### config.mk
export PLATFORM = asap7
export DESIGN_NAME = seven_seg_scan_ctrl
export DESIGN_NICKNAME = d
export VERILOG_FILES = /design/src/rtl/seven_seg_scan_ctrl.sv
export SDC_FILE = /design/constraint.sdc
export NUM_CORES = 1
export LEC_CHECK = 0
export BUFFER_PORTS_ARGS = -buffer_cell BUFx2_ASAP7_75t_R
export CAP_MARGIN = 10
export CORE_ASPECT_RATIO = 1.2
export CORE_MARGIN = 2
export CORE_UTILIZATION = 29
export CORNER = TC
export DETAILED_ROUTE_END_ITERATION = 8
export GPL_ROUTABILITY_DRIVEN = 0
export HOLD_SLACK_MARGIN = 3.0
export PLACE_DENSITY = 0.53
export RECOVER_POWER = 25
export SLEW_MARGIN = 20
export SYNTH_ARGS = -nofsm -noshare
export SYNTH_HDL_FRONTEND = slang
export SYNTH_SLANG_ARGS = --single-unit
### constraint.sdc
# times in ps, capacitances in fF
create_clock -name clk -period 310 [get_ports clk]
set_clock_uncertainty 10 [all_clocks]
set_input_delay 62 -clock clk [delete_from_list [all_inputs] [get_ports clk]]
set_output_delay 62 -clock clk [all_outputs]
set_load 2 [all_outputs]
### src/rtl/seven_seg_scan_ctrl.sv
// Time-multiplexed scan controller for common-anode seven-segment digits sharing one BCD decoder.
// Optional: define LEADING_ZERO_BLANK_EN to blank leading zero digits (digit 0 is always shown).
module seven_seg_scan_ctrl #(
    parameter int NUM_DIGITS   = 4,
    parameter int REFRESH_DIV  = 50000,
    parameter int BLANK_CYCLES = 2
) (
    input  logic                    clk,
    input  logic                    reset,
    input  logic                    en,
    input  logic                    load,
    input  logic [4*NUM_DIGITS-1:0] digits_in,
    output logic [3:0]              dec_bcd,
    input  logic [6:0]              dec_seg,
    output logic [6:0]              seg_n,
    output logic [NUM_DIGITS-1:0]   an_n,
    output logic                    frame_done,
    output logic                    bcd_err
);

    localparam int CNT_W = $clog2(REFRESH_DIV);
    localparam int IDX_W = $clog2(NUM_DIGITS);
    localparam logic [6:0]            SEG_OFF = 7'b1111111;
    localparam logic [NUM_DIGITS-1:0] AN_OFF  = '1;

    typedef enum logic {
        BLANK,
        SHOW
    } state_t;

    state_t                  state_q, state_d;
    logic [CNT_W-1:0]        cnt_q, cnt_d;
    logic [IDX_W-1:0]        idx_q, idx_d;
    logic [4*NUM_DIGITS-1:0] shadow_q, shadow_d;
    logic [4*NUM_DIGITS-1:0] display_q, display_d;
    logic [6:0]              seg_n_q, seg_n_d;
    logic [NUM_DIGITS-1:0]   an_n_q, an_n_d;
    logic                    frame_done_q, frame_done_d;
    logic                    bcd_err_q, bcd_err_d;

    logic [3:0] cur_bcd;
    logic [6:0] show_seg;
    logic       bcd_invalid;
    logic       lz_blank;
    logic       last_digit;
    logic       blank_end;
    logic       slot_end;

    always_comb begin
        cur_bcd = 4'd0;
        for (int k = 0; k < NUM_DIGITS; k++) begin
            if (idx_q == IDX_W'(k)) begin
                cur_bcd = display_q[4*k +: 4];
            end
        end
    end

    assign dec_bcd = cur_bcd;

`ifdef LEADING_ZERO_BLANK_EN
    // Walk down from the top digit; a digit is blank while everything above and including it is zero.
    always_comb begin : lz_scan
        logic upper_zero;
        upper_zero = 1'b1;
        lz_blank   = 1'b0;
        for (int k = NUM_DIGITS - 1; k >= 1; k--) begin
            upper_zero = upper_zero && (display_q[4*k +: 4] == 4'd0);
            if (idx_q == IDX_W'(k)) begin
                lz_blank = upper_zero;
            end
        end
    end
`else
    assign lz_blank = 1'b0;
`endif

    assign bcd_invalid = (cur_bcd > 4'd9);
    assign show_seg    = (bcd_invalid || lz_blank) ? SEG_OFF : dec_seg;
    assign last_digit  = (idx_q == IDX_W'(NUM_DIGITS - 1));
    assign blank_end   = (state_q == BLANK) && (cnt_q == CNT_W'(BLANK_CYCLES - 1));
    assign slot_end    = (state_q == SHOW) && (cnt_q == CNT_W'(REFRESH_DIV - 1));

    always_ff @(posedge clk or posedge reset) begin
        if (reset) begin
            state_q <= BLANK;
        end else begin
            state_q <= state_d;
        end
    end

    always_comb begin
        state_d = state_q;
        if (!en) begin
            state_d = BLANK;
        end else begin
            case (state_q)
                BLANK:   if (blank_end) state_d = SHOW;
                SHOW:    if (slot_end)  state_d = BLANK;
                default: state_d = BLANK;
            endcase
        end
    end

    // Anodes and segments only ever change together, on slot-phase edges.
    always_comb begin
        cnt_d        = cnt_q;
        idx_d        = idx_q;
        shadow_d     = shadow_q;
        display_d    = display_q;
        seg_n_d      = seg_n_q;
        an_n_d       = an_n_q;
        frame_done_d = 1'b0;
        bcd_err_d    = bcd_err_q;

        if (load) begin
            shadow_d  = digits_in;
            bcd_err_d = 1'b0;
        end

        if (!en) begin
            cnt_d     = '0;
            idx_d     = '0;
            seg_n_d   = SEG_OFF;
            an_n_d    = AN_OFF;
            display_d = load ? digits_in : shadow_q;
        end else begin
            cnt_d = cnt_q + CNT_W'(1);
            if (blank_end) begin
                seg_n_d = show_seg;
                an_n_d  = ~(NUM_DIGITS'(1) << idx_q);
                if (bcd_invalid) begin
                    bcd_err_d = 1'b1;
                end
            end
            if (slot_end) begin
                cnt_d   = '0;
                seg_n_d = SEG_OFF;
                an_n_d  = AN_OFF;
                idx_d   = last_digit ? '0 : idx_q + IDX_W'(1);
                if (last_digit) begin
                    frame_done_d = 1'b1;
                    display_d    = load ? digits_in : shadow_q;
                end
            end
        end
    end

    always_ff @(posedge clk or posedge reset) begin
        if (reset) begin
            cnt_q        <= '0;
            idx_q        <= '0;
            shadow_q     <= '0;
            display_q    <= '0;
            seg_n_q      <= SEG_OFF;
            an_n_q       <= AN_OFF;
            frame_done_q <= 1'b0;
            bcd_err_q    <= 1'b0;
        end else begin
            cnt_q        <= cnt_d;
            idx_q        <= idx_d;
            shadow_q     <= shadow_d;
            display_q    <= display_d;
            seg_n_q      <= seg_n_d;
            an_n_q       <= an_n_d;
            frame_done_q <= frame_done_d;
            bcd_err_q    <= bcd_err_d;
        end
    end

    assign seg_n      = seg_n_q;
    assign an_n       = an_n_q;
    assign frame_done = frame_done_q;
    assign bcd_err    = bcd_err_q;

endmodule
### asap7_excerpts/config.mk
# From asap7/config.mk (excerpt)
# A value set with ?= is a default, which the design's own settings replace.
export DONT_USE_CELLS          = *x1p*_ASAP7* *xp*_ASAP7*
export DONT_USE_CELLS          += SDF* ICG*
export PLACE_DENSITY ?= 0.60
export MIN_ROUTING_LAYER       ?= M2
export MIN_CLK_ROUTING_LAYER   ?= M4
export MAX_ROUTING_LAYER       ?= M7
### asap7_excerpts/tech.lef
# From asap7/lef/asap7_tech_1x_201209.lef (excerpt)
LAYER M2
  TYPE ROUTING ;
  DIRECTION HORIZONTAL ;
  WIDTH 0.018 ;
  PITCH 0.045 0.036 ;
END M2
LAYER M3
  TYPE ROUTING ;
  DIRECTION VERTICAL ;
  PITCH 0.036 ;
  WIDTH 0.018 ;
END M3
LAYER M4
  TYPE ROUTING ;
  DIRECTION HORIZONTAL ;
  PITCH 0.048 ;
  WIDTH 0.024 ;
END M4
LAYER M5
  TYPE ROUTING ;
  DIRECTION VERTICAL ;
  PITCH 0.048 ;
  WIDTH 0.024 ;
END M5
LAYER M6
  TYPE ROUTING ;
  DIRECTION HORIZONTAL ;
  PITCH 0.064 ;
  WIDTH 0.032 ;
END M6
LAYER M7
  TYPE ROUTING ;
  DIRECTION VERTICAL ;
  PITCH 0.064 ;
  WIDTH 0.032 ;
  TYPE ROUTING ;
  DIRECTION VERTICAL ;
END M7
# From asap7/lef/asap7sc7p5t_28_R_1x_220121a.lef (excerpt)
SITE asap7sc7p5t
  CLASS CORE ;
  SIZE 0.054 BY 0.270 ;
END asap7sc7p5t
### asap7_excerpts/setRC.tcl
# From asap7/setRC.tcl (excerpt)
# kohm/um and fF/um, for estimates until the routed wires are extracted.
set_layer_rc -layer M2 -resistance 4.62311E-02 -capacitance 1.84542E-01
set_layer_rc -layer M3 -resistance 3.63251E-02 -capacitance 1.53955E-01
set_layer_rc -layer M4 -resistance 2.03083E-02 -capacitance 1.89434E-01
set_layer_rc -layer M5 -resistance 1.93005E-02 -capacitance 1.71593E-01
set_layer_rc -layer M6 -resistance 1.18619E-02 -capacitance 1.76146E-01
set_layer_rc -layer M7 -resistance 1.25311E-02 -capacitance 1.47030E-01
set_wire_rc -signal -resistance 3.23151E-02 -capacitance 1.73323E-01
set_wire_rc -clock -resistance 5.13971E-02 -capacitance 1.44549E-01
### asap7_excerpts/cells.lib
/* An excerpt, not the whole library; the values are those that the flow read. It holds, for a
   selection of cell families, the type with the most instances after synthesis (run 1). Some cells
   of the worst setup path after layout (run 1) are included. Delay tables are given for some arcs
   of that path. The other tables are samples, cut to their first index points. Units and nominal
   conditions, the same in each file, are given once. Other cells, attributes and tables are
   omitted. */
/* asap7/lib/NLDM/asap7sc7p5t_AO_RVT_TT_nldm_211120.lib.gz */
library (asap7sc7p5t_AO_RVT_TT_nldm_211120) {
  delay_model : table_lookup;
  capacitive_load_unit (1,ff);
  leakage_power_unit : "1pW";
  time_unit : "1ps";
  voltage_unit : "1V";
  nom_temperature : 25;
  nom_voltage : 0.7;
  operating_conditions (PVT_0P7V_25C) {
    process : 1;
    temperature : 25;
    voltage : 0.7;
  }
  cell (AO21x1_ASAP7_75t_R) {
    area : 0.08748;
    leakage_power () {
      value : 121.333;
    }
    pin (Y) {
      direction : output;
      function : "(A1 * A2) + (B)";
    }
    pin (A1) {
      direction : input;
      capacitance : 0.556025;
    }
    pin (A2) {
      direction : input;
      capacitance : 0.57002;
    }
    pin (B) {
      direction : input;
      capacitance : 0.570737;
    }
  }
}
/* asap7/lib/NLDM/asap7sc7p5t_INVBUF_RVT_TT_nldm_220122.lib.gz */
library (asap7sc7p5t_INVBUF_RVT_TT_nldm_211120) {
  lu_table_template (delay_template_7x7_x1) {
    variable_1 : input_net_transition;
    variable_2 : total_output_net_capacitance;
  }
  cell (BUFx3_ASAP7_75t_R) {
    area : 0.08748;
    pin (Y) {
      direction : output;
      function : "A";
      timing () {
        related_pin : "A";
        timing_sense : positive_unate;
        timing_type : combinational;
        cell_fall (delay_template_7x7_x1) {
          index_1 ("5, 10, 20, 40, 80, 160, 320");
          index_2 ("1.44, 2.88, 5.76, 11.52, 23.04, 46.08, 92.16");
          values ( \
            "16.6395, 18.8667, 22.6254, 29.2754, 41.9648, 67.0208, 116.975", \
            "18.3329, 20.5664, 24.3236, 30.9962, 43.6936, 68.7655, 118.733", \
            "22.0225, 24.2364, 27.9728, 34.4761, 47.1618, 72.2073, 122.171", \
            "28.2286, 30.5576, 34.4179, 41.1153, 53.6814, 78.6843, 128.637", \
            "36.802, 39.3076, 43.3931, 50.3196, 63.009, 88.0221, 137.98", \
            "48.5232, 51.374, 55.7983, 62.9923, 75.8811, 100.929, 150.946", \
            "64.3952, 67.6884, 72.6856, 80.5673, 93.6845, 118.575, 168.232" \
          );
        }
      }
    }
    pin (A) {
      direction : input;
      capacitance : 0.62959;
    }
  }
  cell (INVx1_ASAP7_75t_R) {
    area : 0.04374;
    leakage_power () {
      value : 51.1588;
    }
    pin (Y) {
      direction : output;
      function : "!A";
    }
    pin (A) {
      direction : input;
      capacitance : 0.619928;
    }
  }
}
/* asap7/lib/NLDM/asap7sc7p5t_OA_RVT_TT_nldm_211120.lib.gz */
library (asap7sc7p5t_OA_RVT_TT_nldm_211120) {
  cell (OA21x2_ASAP7_75t_R) {
    area : 0.10206;
    leakage_power () {
      value : 177.822;
    }
    pin (Y) {
      direction : output;
      function : "(A1 * B) + (A2 * B)";
    }
    pin (A1) {
      direction : input;
      capacitance : 0.554684;
    }
    pin (A2) {
      direction : input;
      capacitance : 0.584891;
    }
    pin (B) {
      direction : input;
      capacitance : 0.572654;
    }
  }
}
/* asap7/lib/NLDM/asap7sc7p5t_SEQ_RVT_TT_nldm_220123.lib */
library (asap7sc7p5t_SEQ_RVT_TT_nldm_220123) {
  power_lut_template (passive_power_template_7x1) {
    variable_1 : input_transition_time;
  }
  cell (DFFASRHQNx1_ASAP7_75t_R) {
    area : 0.37908;
    leakage_power () {
      value : 288.555;
    }
    pin (QN) {
      direction : output;
      function : "IQN";
    }
    pin (CLK) {
      direction : input;
      capacitance : 0.462899;
      internal_power () {
        when : "(!D * !RESETN * !SETN * !QN)";
        rise_power (passive_power_template_7x1) {
          index_1 ("5, 10, 20");
          values ( \
            "0.267014, 0.264108, 0.259228" \
          );
        }
      }
    }
    pin (D) {
      direction : input;
      capacitance : 0.561679;
    }
    pin (RESETN) {
      direction : input;
      capacitance : 0.73979;
    }
    pin (SETN) {
      direction : input;
      capacitance : 1.07945;
    }
    ff (IQN,IQNN) {
      clear : "!SETN";
      clocked_on : "CLK";
      next_state : "!D";
      preset : "!RESETN";
    }
  }
}
/* asap7/lib/NLDM/asap7sc7p5t_SIMPLE_RVT_TT_nldm_211120.lib.gz */
library (asap7sc7p5t_SIMPLE_RVT_TT_nldm_211120) {
  lu_table_template (delay_template_7x7_x1) {
    variable_1 : input_net_transition;
    variable_2 : total_output_net_capacitance;
  }
  cell (NAND2x1_ASAP7_75t_R) {
    area : 0.08748;
    leakage_power () {
      value : 91.2355;
    }
    pin (Y) {
      direction : output;
      function : "(!A) + (!B)";
      timing () {
        related_pin : "B";
        timing_sense : negative_unate;
        timing_type : combinational;
        cell_fall (delay_template_7x7_x1) {
          index_1 ("5, 10, 20, 40, 80, 160, 320");
          index_2 ("0.72, 1.44, 2.88, 5.76, 11.52, 23.04, 46.08");
          values ( \
            "6.5223, 8.65977, 12.8212, 21.0656, 37.5115, 70.413, 136.198", \
            "8.14373, 10.2745, 14.4145, 22.6994, 39.1016, 72.107, 137.834", \
            "10.2158, 13.1088, 17.7457, 25.9856, 42.3784, 75.3163, 141.036", \
            "12.9037, 16.8992, 23.1671, 32.7547, 49.335, 82.1571, 147.899", \
            "15.9811, 21.3879, 30.0204, 43.0511, 62.8081, 95.4389, 161.352", \
            "19.2702, 26.6206, 38.4652, 56.308, 82.4591, 122.475, 188.335", \
            "21.6028, 31.7518, 47.6553, 72.2157, 108.6, 161.703, 241.635" \
          );
        }
      }
    }
    pin (A) {
      direction : input;
      capacitance : 0.990183;
    }
    pin (B) {
      direction : input;
      capacitance : 0.990331;
    }
  }
}
==> Cells and area after synthesis (run 1), for the excerpt's cell types <==
{ "synth_cell_usage": {"columns": ["lib_cell", "n", "area_um2"], "rows": [
  ["DFFASRHQNx1", 64, 24.261],
  ["NAND2x1", 36, 3.149],
  ["INVx1", 27, 1.181],
  ["AO21x1", 24, 2.100],
  ["OA21x2", 17, 1.735],
  ["other types (23)", 130, 13.661],
  ["total", 298, 46.087]
]} }

==> Cell delays on the worst setup path of the routed design (run 1) <==
Loads are pin plus wire capacitance. Wire resistance can move a delay away from a plain table lookup.
{ "layout_path_start": {"path_type": "flip-flop to output port", "launch_clock_arrival_ps": 61.7} }
{ "layout_path_arcs": {"columns": ["lib_cell", "arc", "edge_in_out", "input_wire_delay_ps", "in_slew_ps", "load_cap_fF", "arc_delay_ps"], "rows": [
  ["DFFASRHQNx1", "CLK -> QN", "rise -> rise", 0.0, 20.7, 2.47, 67.7],
  ["BUFx6f", "A -> Y", "rise -> rise", 0.3, 36.2, 14.08, 30.7],
  ["NAND2x1", "B -> Y", "rise -> fall", 1.7, 28.0, 0.44, 10.0],
  ["OA211x2", "B -> Y", "fall -> fall", 0.0, 11.0, 0.62, 34.9],
  ["AO21x1", "B -> Y", "fall -> fall", 0.0, 12.6, 2.00, 27.7],
  ["BUFx3", "A -> Y", "fall -> fall", 0.4, 18.8, 2.26, 22.7]
]} }
{ "layout_capture": {"t_arrival_ps": 258.2, "required_time_ps": 238.0, "path_slack_ps": -20.2} }

==> flow_metrics.py, run 1 <==
metrics = {
    "route": {
        "drt-vias-per-instance": 5.73,
        "antenna_left": 0,
        "routed_wire_length_per_instance_um": 1.73,
        "detail_route.drc_violations": 0,
        "drt_iter0_drc": 45,
        "m3_length_um": 440,
        "drt-m2-wl_um": 362,
        "route.vias.total": 3042,
        "postRouteWirelength_um": 921,
        "detail_route.first_pass.iterations": 4,
        "routed-wl-m4_um": 78,
    },
    "floorplanning": {
        "floorplan.die_area_um2": 276,
        "coreArea_um2": 155,
        "die_w_um": 15.5,
        "die_height_um": 17.8,
        "ios": 44,
        "initial_core_util_pct": 29.8,
        "rows": 50,
    },
    "status": {
        "outcome": "finished with violations",
        "failed_checks": "negative setup slack",
    },
    "synthesis": {
        "dominantRegCellSynth": "DFFASRHQNx1_ASAP7_75t_R",
        "synth.yosys.seq_area_share_pct": 52.6,
        "synthesis.area_um2": 46.1,
        "share_of_flip_flops_with_an_asynchronous_set_or_reset_pct": 100,
        "post_synth_inst_count": 298,
        "postSynthRegisterBits": 64,
        "ys_warn_count": 1,
        "post_synth.cell_area_avg_um2": 0.155,
        "yosysUniqueCellTypes": 28,
    },
    "sta": {
        "maxClockFrequency_mhz": 3030,
        "min_period_ps": 330,
        "timing.max_slew.rel_slack_pct": 31.4,
        "setup_repair_after_global_routing_missed_its_margin": "true",
        "worst_hold_slack_ps": 9.98,
        "worst_tran_pin_value_ps": 219,
        "final_hold_viol_count": 0,
        "min_period_over_period_pct": 107,
        "drv_slew": 0,
        "final-setup-viol-count": 4,
        "fin_tns_setup_ps": -73.9,
        "worst_slack_ps": -20.2,
    },
    "pwr": {
        "leakagePower_nw": 40.7,
        "max_ir_drop_vdd_mv": 2.13,
        "cellPowerDensity_nw_per_um2": 8500,
    },
    "placement": {
        "place.port_buffers": 43,
        "placement.setup.worst_slack_ps": 7.44,
        "dp.cells": 507,
        "placement.cell_area_um2": 55.4,
        "hpwlAfterDp_um": 677,
    },
    "cts": {
        "clock_latency_ps": 63,
        "cts_sinks": 64,
        "tritoncts": "built",
        "clock_transition_at_the_register_clock_pins_on_the_worst_setup_and_hold_paths_after_cts_ps": 22,
        "cts_htree_levels": 3,
        "clockBufferDepth": 2,
        "root_buffer": "BUFx4_ASAP7_75t_R",
        "number_of_cts_inserted_buffers": 9,
    },
    "global_route": {
        "global_route.overflow_total": 0,
        "largest_net_degree_at_the_start_of_global_routing": 46,
        "first_pass_grt_wire_length_um": 1440,
        "globalRouteTotalUtil_pct": 4.12,
        "first_global_vias": 2826,
    },
    "worst_setup_path": {
        "critPathRequiredTime_ps": 238,
        "timing.critical_path.arrival_ps": 258,
        "end_kind": "output port",
        "worstSetupStartpointType": "register",
        "critical_path_class": "reg -> out",
        "r2r.worst_path.cells": 5,
        "timing.critical_path.fanout_max": 16,
    },
    "final_layout": {
        "num-fill-cells": 808,
        "commonest_cells_after_routing_fill_and_taps_aside": "DFFASRHQNx1_ASAP7_75t_R (64), TIEHIx1_ASAP7_75t_R (64), BUFx2_ASAP7_75t_R (43)",
        "final_cell_area_um2": 58.1,
        "finalNetCount": 453,
        "final_instance_count_without_filler_cells": 531,
        "insertedDiodeCount": 0,
        "fraction_of_layout_cells_with_a_size_suffix_above_1_pct": 33.4,
        "syn_to_final_growth_pct": 26.0,
    },
    "run": {
        "maxCapViolations": 0,
    },
    "worst_hold_path": {
        "min-delay-path-class": "in -> reg",
        "hold-path-cell-count": 2,
    },
}
[area by class of cell]
type / instances / area [um2] / share of cell area [%]
inverter: 27 / 1.20 / 2.06
timing repair buffer: 73 / 6.17 / 10.6
tie: 64 / 2.80 / 4.82
clock buffer: 13 / 1.68 / 2.89
tap: 100 / 2.92 / 5.02
sequential: 64 / 24.3 / 41.8
clock inverter: 3 / 0.248 / 0.427
multi-input combinational: 187 / 18.8 / 32.4
[through the flow]
step / power [W] / util, %
6_report: 0.000493 / 37.6
5_1_grt: 0.000515 / 37.6
4_1_cts: 0.000498 / 37.2
3_5_place_dp: 0.000303 / 35.8
3_3_place_gp: 0.000302 / 35.8
2_1_floorplan: 0.000281 / -
[critical path: stages, from the launching register on]
cell and delay, ps:
DFFASRHQNx1_ASAP7_75t_R 68, BUFx6f_ASAP7_75t_R 31, NAND2x1_ASAP7_75t_R 10, OA211x2_ASAP7_75t_R 35, AO21x1_ASAP7_75t_R 28, BUFx3_ASAP7_75t_R 23
[Yosys cell counts, drive strengths merged (2+ instances only)]
library cell   n  area share, %
DFFASRHQN     64             53
NAND2         36            6.8
INV           27            2.6
AO21          24            4.6
BUF           19            3.9
OA21          17            3.8
AND3          16            3.0
NOR2          16            3.0
AND2          13            2.6
OAI21         11            2.8
OR2            9            1.7
OA211          8            2.0
OR3            8            1.5
OR4            8            1.8
AOI211         7            2.7
AND4           2           0.44
NAND3          2           0.70
NOR3           2           0.70
XNOR2          2           0.70
XOR2           2           0.70
[cell families after synthesis]
group / after synthesis / synth area share (%)
buf+inv: 46 / 6.45
other cells: 1 / 0.0949
flops: 64 / 52.6
compound gates: 70 / 16.8
xor+xnor: 4 / 1.39
simple gates: 113 / 22.6
[layer usage]
layer,track usage [%],vias to the layer above,part of all wire [%]
M1,-,1180,-
M2,8.77,1705,39
M3,7.55,123,48
M4,2.11,34,8.5
M5,1.87,0,4.2
M6,0,0,0
M7,0,-,0
[registers in the layout (all words and copies together), names as in the netlist]
name	flops
display_q	16
frame_done	1
cnt_q	16
state_q	1
seg_n	7
bcd_err	1
shadow_q	16
an_n	4
idx_q	2
[path summary, 6_finish.rpt]
| kind | startpoint | endpoint | slack [ps] |
|---|---|---|---|
| max | idx_q[0] | dec_bcd[3] | -20 |
| min | digits_in[0] | shadow_q[0] | 10 |
| max reg2reg | cnt_q[6] | cnt_q[13] | 9 |
| min reg2reg | shadow_q[3] | shadow_q[3] | 55 |
| max in group asynchronous | reset | cnt_q[7] | 76 |
| min in group asynchronous | reset | state_q | 38 |
[repair_timing]
item	in CTS	in global routing
pin swaps	0	1
resized for setup	4	4
hold buffers	0	3
hold endpoints to repair	0	3
setup buffers	1	4
setup endpoints to repair	4	11
[report_power, final]
part | switching (W) | total [W] | internal [W]
registers | 0.00000982 | 0.000210 | 0.000200
clock network | 0.0000898 | 0.000194 | 0.000104
logic | 0.0000475 | 0.0000892 | 0.0000416
No activity file was read; power rests on OpenSTA's default activity.
==> run 2, diff against run 1 <==
Settings changed: MAX_ROUTING_LAYER set to M5.
==> run 2 against run 1 <==
The run still ends with negative setup slack unresolved. Global-route usage increased by 1.3 points. Sequential power barely moved. Non-clock buffer count fell by 7. Cell count fell by 1.3%. Clock-buffer cell count up 1. Total power shrank 4.1%. Sequential cell count did not move. Fmax decreased by 1.9%. Clock power fell by 9.8%. Worst hold slack is essentially flat. Critical path type unchanged. Largest cell class unchanged.
==> flow_metrics.py, run 2 (same netlist as run 1, synthesis figures left out) <==
metrics = {
    "final_layout": {
        "finalNetCount": 446,
        "syn_to_final_growth_pct": 24.2,
        "commonest_cells_after_routing_fill_and_taps_aside": "DFFASRHQNx1_ASAP7_75t_R (64), TIEHIx1_ASAP7_75t_R (64), BUFx2_ASAP7_75t_R (43)",
        "fraction_of_layout_cells_with_a_size_suffix_above_1_pct": 32.1,
        "num-fill-cells": 780,
        "seq_area_um2": 24.3,
        "insertedDiodeCount": 0,
        "postLayoutCoreUtil_pct": 37.0,
        "layout_top_registers": "cnt_q: 16 flops, display_q: 16 flops, shadow_q: 16 flops",
        "multi_input_gate_area_in_the_final_layout_um2": 18.8,
    },
    "worst_setup_path": {
        "timing.critical_path.arrival_ps": 265,
        "critPathRequiredTime_ps": 238,
        "regToRegSetupSlack_ps": 4,
        "timing.critical_path.fanout_max": 16,
        "worstSetupStartpointType": "register",
        "end_kind": "output port",
        "critical_path_class": "reg -> out",
    },
    "pwr": {
        "max_ir_drop_vdd_mv": 1.79,
        "cellPowerDensity_nw_per_um2": 8270,
        "power_w": 0.000473,
        "leakagePower_nw": 39.5,
    },
    "route": {
        "drt-vias-per-instance": 5.75,
        "route.vias.total": 3011,
        "detail_route.first_pass.iterations": 2,
        "detail_route.drc_violations": 0,
        "routed_wire_length_per_instance_um": 1.75,
        "drt_iter0_drc": 66,
        "antenna_left": 0,
        "postRouteWirelength_um": 917,
    },
    "cts": {
        "cts_sinks": 64,
        "clock_transition_at_the_register_clock_pins_on_the_worst_setup_and_hold_paths_after_cts_ps": 21,
        "clockBufferDepth": 2,
        "number_of_cts_inserted_buffers": 9,
        "cts_htree_levels": 3,
        "tritoncts": "built",
        "clock_latency_ps": 62,
        "root_buffer": "BUFx4_ASAP7_75t_R",
    },
    "global_route": {
        "first_global_vias": 2848,
        "globalRouteTotalUtil_pct": 5.37,
        "global_route.overflow_total": 0,
        "largest_net_degree_at_the_start_of_global_routing": 46,
        "first_pass_grt_wire_length_um": 1440,
    },
    "sta": {
        "fin_tns_setup_ps": -98.5,
        "worst_slack_ps": -26.6,
        "maxClockFrequency_mhz": 2970,
        "worst_hold_slack_ps": 9.93,
        "drv_slew": 0,
        "min_period_over_period_pct": 109,
        "setup_repair_after_global_routing_missed_its_margin": "true",
        "final_hold_viol_count": 0,
        "worst_tran_pin_value_ps": 226,
        "min_period_ps": 337,
        "timing.max_slew.rel_slack_pct": 29.2,
        "final-setup-viol-count": 4,
    },
    "floorplanning": {
        "rows": 50,
        "initial_core_util_pct": 29.8,
        "die_height_um": 17.8,
        "ios": 44,
        "coreArea_um2": 155,
        "floorplan.die_area_um2": 276,
        "die_w_um": 15.5,
    },
    "status": {
        "failed_checks": "negative setup slack",
        "outcome": "finished with violations",
    },
    "worst_hold_path": {
        "min-delay-path-class": "in -> reg",
    },
    "placement": {
        "place.port_buffers": 43,
        "placement.setup.worst_slack_ps": 7.40,
        "hpwlAfterDp_um": 679,
    },
    "run": {
        "maxCapViolations": 0,
    },
}
[run 2: cell types whose count changed in the layout (fill, tap and decap cells not counted)]
cell,change
INVx3_ASAP7_75t_R,+1
OR4x2_ASAP7_75t_R,-1
OR4x1_ASAP7_75t_R,+1
BUFx10_ASAP7_75t_R,-1
BUFx8_ASAP7_75t_R,-1
INVx4_ASAP7_75t_R,-2
BUFx3_ASAP7_75t_R,-4
[run 2: timing repair]
item                                    in CTS  in global routing
endpoints found under the setup margin       4                 16
setup buffers                                0                  1
cloned                                       0                  0
resized for setup                            5                  2
pin swaps                                    0                  1
hold buffers                                 0                  0
[run 2: area by class of cell]
type / count / share of cell area (%)
multi-input cells: 187 / 32.9
clock inverters: 2 / 0.255
inverters: 27 / 2.09
clock buffers: 14 / 2.65
repair buffers: 66 / 9.78
flip-flops and latches: 64 / 42.4
tie cells: 64 / 4.89
well taps: 100 / 5.09
[run 2: worst max-delay path, stage by stage, from the launching register on]
cell	delay (ps)
DFFASRHQNx1_ASAP7_75t_R	73
BUFx6f_ASAP7_75t_R	32
NAND2x1_ASAP7_75t_R	10
OA211x2_ASAP7_75t_R	35
AO21x1_ASAP7_75t_R	27
BUFx3_ASAP7_75t_R	22
[run 2: worst paths after layout]
| check | startpoint | endpoint | cells after the start |
|---|---|---|---|
| min in group asynchronous | reset | state_q | 2 |
| hold / removal | digits_in[2] | shadow_q[2] | 2 |
| hold reg to reg | shadow_q[3] | shadow_q[3] | 2 |
| setup reg to reg | cnt_q[6] | cnt_q[13] | 5 |
| max in group asynchronous | reset | cnt_q[10] | 3 |
| setup / recovery | idx_q[0] | dec_bcd[3] | 5 |
[run 2: stage by stage]
stage / area (um2) / instances
3_5_place_dp: 55.4 / 507
3_3_place_gp: 55.4 / 507
5_1_grt: 57.2 / 524
6_report: 57.2 / 524
4_1_cts: 57.2 / 523
2_1_floorplan: 48.9 / 361
[run 2: per-layer routing]
layer,GRT usage (%),up-vias,wire length [um]
M1,-,1166,-
M2,8.70,1672,345
M3,7.34,136,424
M4,2.20,37,93
M5,2.19,0,54
M6,-,0,0
M7,-,-,0
[run 2: report_power, final]
| group | internal (W) | switching (W) | total [W] |
|---|---|---|---|
| Clock | 0.0000881 | 0.0000873 | 0.000175 |
| Combinational | 0.0000404 | 0.0000472 | 0.0000876 |
| Sequential | 0.000200 | 0.0000100 | 0.000210 |
| Total | 0.000329 | 0.000144 | 0.000473 |
==> run 3, diff against run 2 <==
Settings changed: SLEW_MARGIN 20 to 10, TNS_END_PERCENT set to 10.
==> run 3 against run 2 <==
Critical endpoint unchanged. Largest power group unchanged. The run still ends with negative setup slack unresolved. Highest routed layer unchanged. Critical path depth unchanged. Utilization increased by 0.057 points. Setup slack improved by 12 ps.
==> flow_metrics.py, run 3 (same netlist as run 1, synthesis figures left out) <==
metrics = {
    "global_route": {
        "first_pass_grt_wire_length_um": 1500,
        "first_global_vias": 2957,
        "globalRouteTotalUtil_pct": 5.47,
        "largest_net_degree_at_the_start_of_global_routing": 33,
        "global_route.overflow_total": 0,
    },
    "cts": {
        "root_buffer": "BUFx4_ASAP7_75t_R",
        "number_of_cts_inserted_buffers": 9,
        "cts_htree_levels": 3,
        "ctsHoldBuffers": 0,
        "cts_sinks": 64,
        "clock_transition_at_the_register_clock_pins_on_the_worst_setup_and_hold_paths_after_cts_ps": 21,
        "clockBufferDepth": 2,
        "clock_latency_ps": 61,
        "cts.repair_timing.setup_buffer_count": 0,
        "tritoncts": "built",
    },
    "worst_setup_path": {
        "r2r-start": "cnt_q[6]",
        "critPathRequiredTime_ps": 238,
        "timing.critical_path.fanout_max": 19,
        "critical_path.startpoint": "idx_q[0]",
        "worstSetupStartpointType": "register",
        "critical_path_class": "reg -> out",
        "timing.critical_path.arrival_ps": 252,
        "end_kind": "output port",
    },
    "floorplanning": {
        "die_height_um": 17.8,
        "die_w_um": 15.5,
        "floorplan.die_area_um2": 276,
        "ios": 44,
        "coreArea_um2": 155,
        "rows": 50,
        "initial_core_util_pct": 29.8,
    },
    "final_layout": {
        "layout_top_registers": "cnt_q: 16 flops, display_q: 16 flops, shadow_q: 16 flops",
        "fraction_of_layout_cells_with_a_size_suffix_above_1_pct": 32.1,
        "seq_area_um2": 24.3,
        "num-fill-cells": 735,
        "multi_input_gate_area_in_the_final_layout_um2": 18.8,
        "final_instance_count_without_filler_cells": 524,
        "finalNetCount": 447,
        "syn_to_final_growth_pct": 24.4,
        "insertedDiodeCount": 0,
        "commonest_cells_after_routing_fill_and_taps_aside": "DFFASRHQNx1_ASAP7_75t_R (64), TIEHIx1_ASAP7_75t_R (64), BUFx2_ASAP7_75t_R (45)",
        "postLayoutCoreUtil_pct": 37.1,
    },
    "route": {
        "postRouteWirelength_um": 941,
        "m3_length_um": 440,
        "detail_route.first_pass.iterations": 3,
        "drt-m2-wl_um": 394,
        "routed_wire_length_per_instance_um": 1.80,
        "drt-vias-per-instance": 5.76,
        "detail_route.drc_violations": 0,
        "antenna_left": 0,
        "routed-wl-m4_um": 66,
        "drt_iter0_drc": 96,
        "route.vias.total": 3020,
    },
    "sta": {
        "worst_tran_pin_value_ps": 188,
        "final_hold_viol_count": 0,
        "drv_slew": 0,
        "setup_repair_after_global_routing_missed_its_margin": "true",
        "maxClockFrequency_mhz": 3080,
        "timing.max_slew.rel_slack_pct": 41.3,
        "final-setup-viol-count": 4,
        "min_period_ps": 324,
        "worst_hold_slack_ps": 10.6,
        "worst_slack_ps": -14.4,
        "min_period_over_period_pct": 105,
    },
    "pwr": {
        "leakagePower_nw": 39.7,
        "max_ir_drop_vdd_mv": 1.81,
        "power_w": 0.000488,
        "cellPowerDensity_nw_per_um2": 8510,
    },
    "placement": {
        "dp.cells": 509,
        "placement.setup.worst_slack_ps": 7.41,
        "hpwlAfterDp_um": 703,
        "place.port_buffers": 43,
    },
    "worst_hold_path": {
        "min-delay-path-class": "in -> reg",
        "hp-start": "digits_in[2]",
    },
    "status": {
        "failed_checks": "negative setup slack",
        "outcome": "finished with violations",
    },
    "run": {
        "maxCapViolations": 0,
    },
}
## run 3: cell type report
| type | count | share of cell area, % |
|---|---|---|
| flip-flops and latches | 64 | 42.3 |
| multi-input cells | 187 | 32.8 |
| repair buffers | 67 | 9.61 |
| well taps | 100 | 5.09 |
| tie cells | 64 | 4.88 |
| clock buffers | 14 | 3.05 |
| inverters | 27 | 2.09 |
| clock inverters | 1 | 0.153 |
## run 3: critical path, cell delays in order, from the launching register on
cell and delay, ps:
DFFASRHQNx1_ASAP7_75t_R 61, BUFx6f_ASAP7_75t_R 29, NAND2x1_ASAP7_75t_R 11, OA211x2_ASAP7_75t_R 35
AO21x1_ASAP7_75t_R 29, BUFx3_ASAP7_75t_R 24
## run 3: power breakdown
group          switching, W  internal (W)  leakage [nW]
registers        0.00000991      0.000200          11.0
logic             0.0000472     0.0000395          26.3
clock network     0.0000860      0.000105          2.34
total              0.000143      0.000345          39.7
## run 3: per-stage QoR
stage,setup TNS [ps],cell area [um2]
2_1_floorplan,-64.9,48.9
3_3_place_gp,0,55.5
3_5_place_dp,0,55.5
4_1_cts,-49.4,57.4
5_1_grt,-80.5,57.3
6_report,-42.4,57.3
## run 3: path summary, 6_finish.rpt
kind,to,slack [ps],cells past startpoint
setup reg to reg,cnt_q[13],4,5
setup / recovery,dec_bcd[3],-14,5
hold / removal,shadow_q[2],11,2
min in group asynchronous,shadow_q[7],27,2
hold reg to reg,shadow_q[3],56,2
max in group asynchronous,cnt_q[11],156,3
## run 3: repair_timing
action | in CTS | in global routing
endpoints found under the setup margin | 4 | 4
hold endpoints to repair | 0 | 0
gates resized for setup | 2 | 0
## run 3: layer usage
metal | GRT usage [%] | up-vias | part of all wire [%]
M7 | - | - | 0
M6 | - | 0 | 0
M5 | 1.83 | 0 | 4.3
M4 | 1.69 | 34 | 7.0
M3 | 7.73 | 119 | 47
M2 | 9.40 | 1700 | 42
M1 | - | 1167 | -
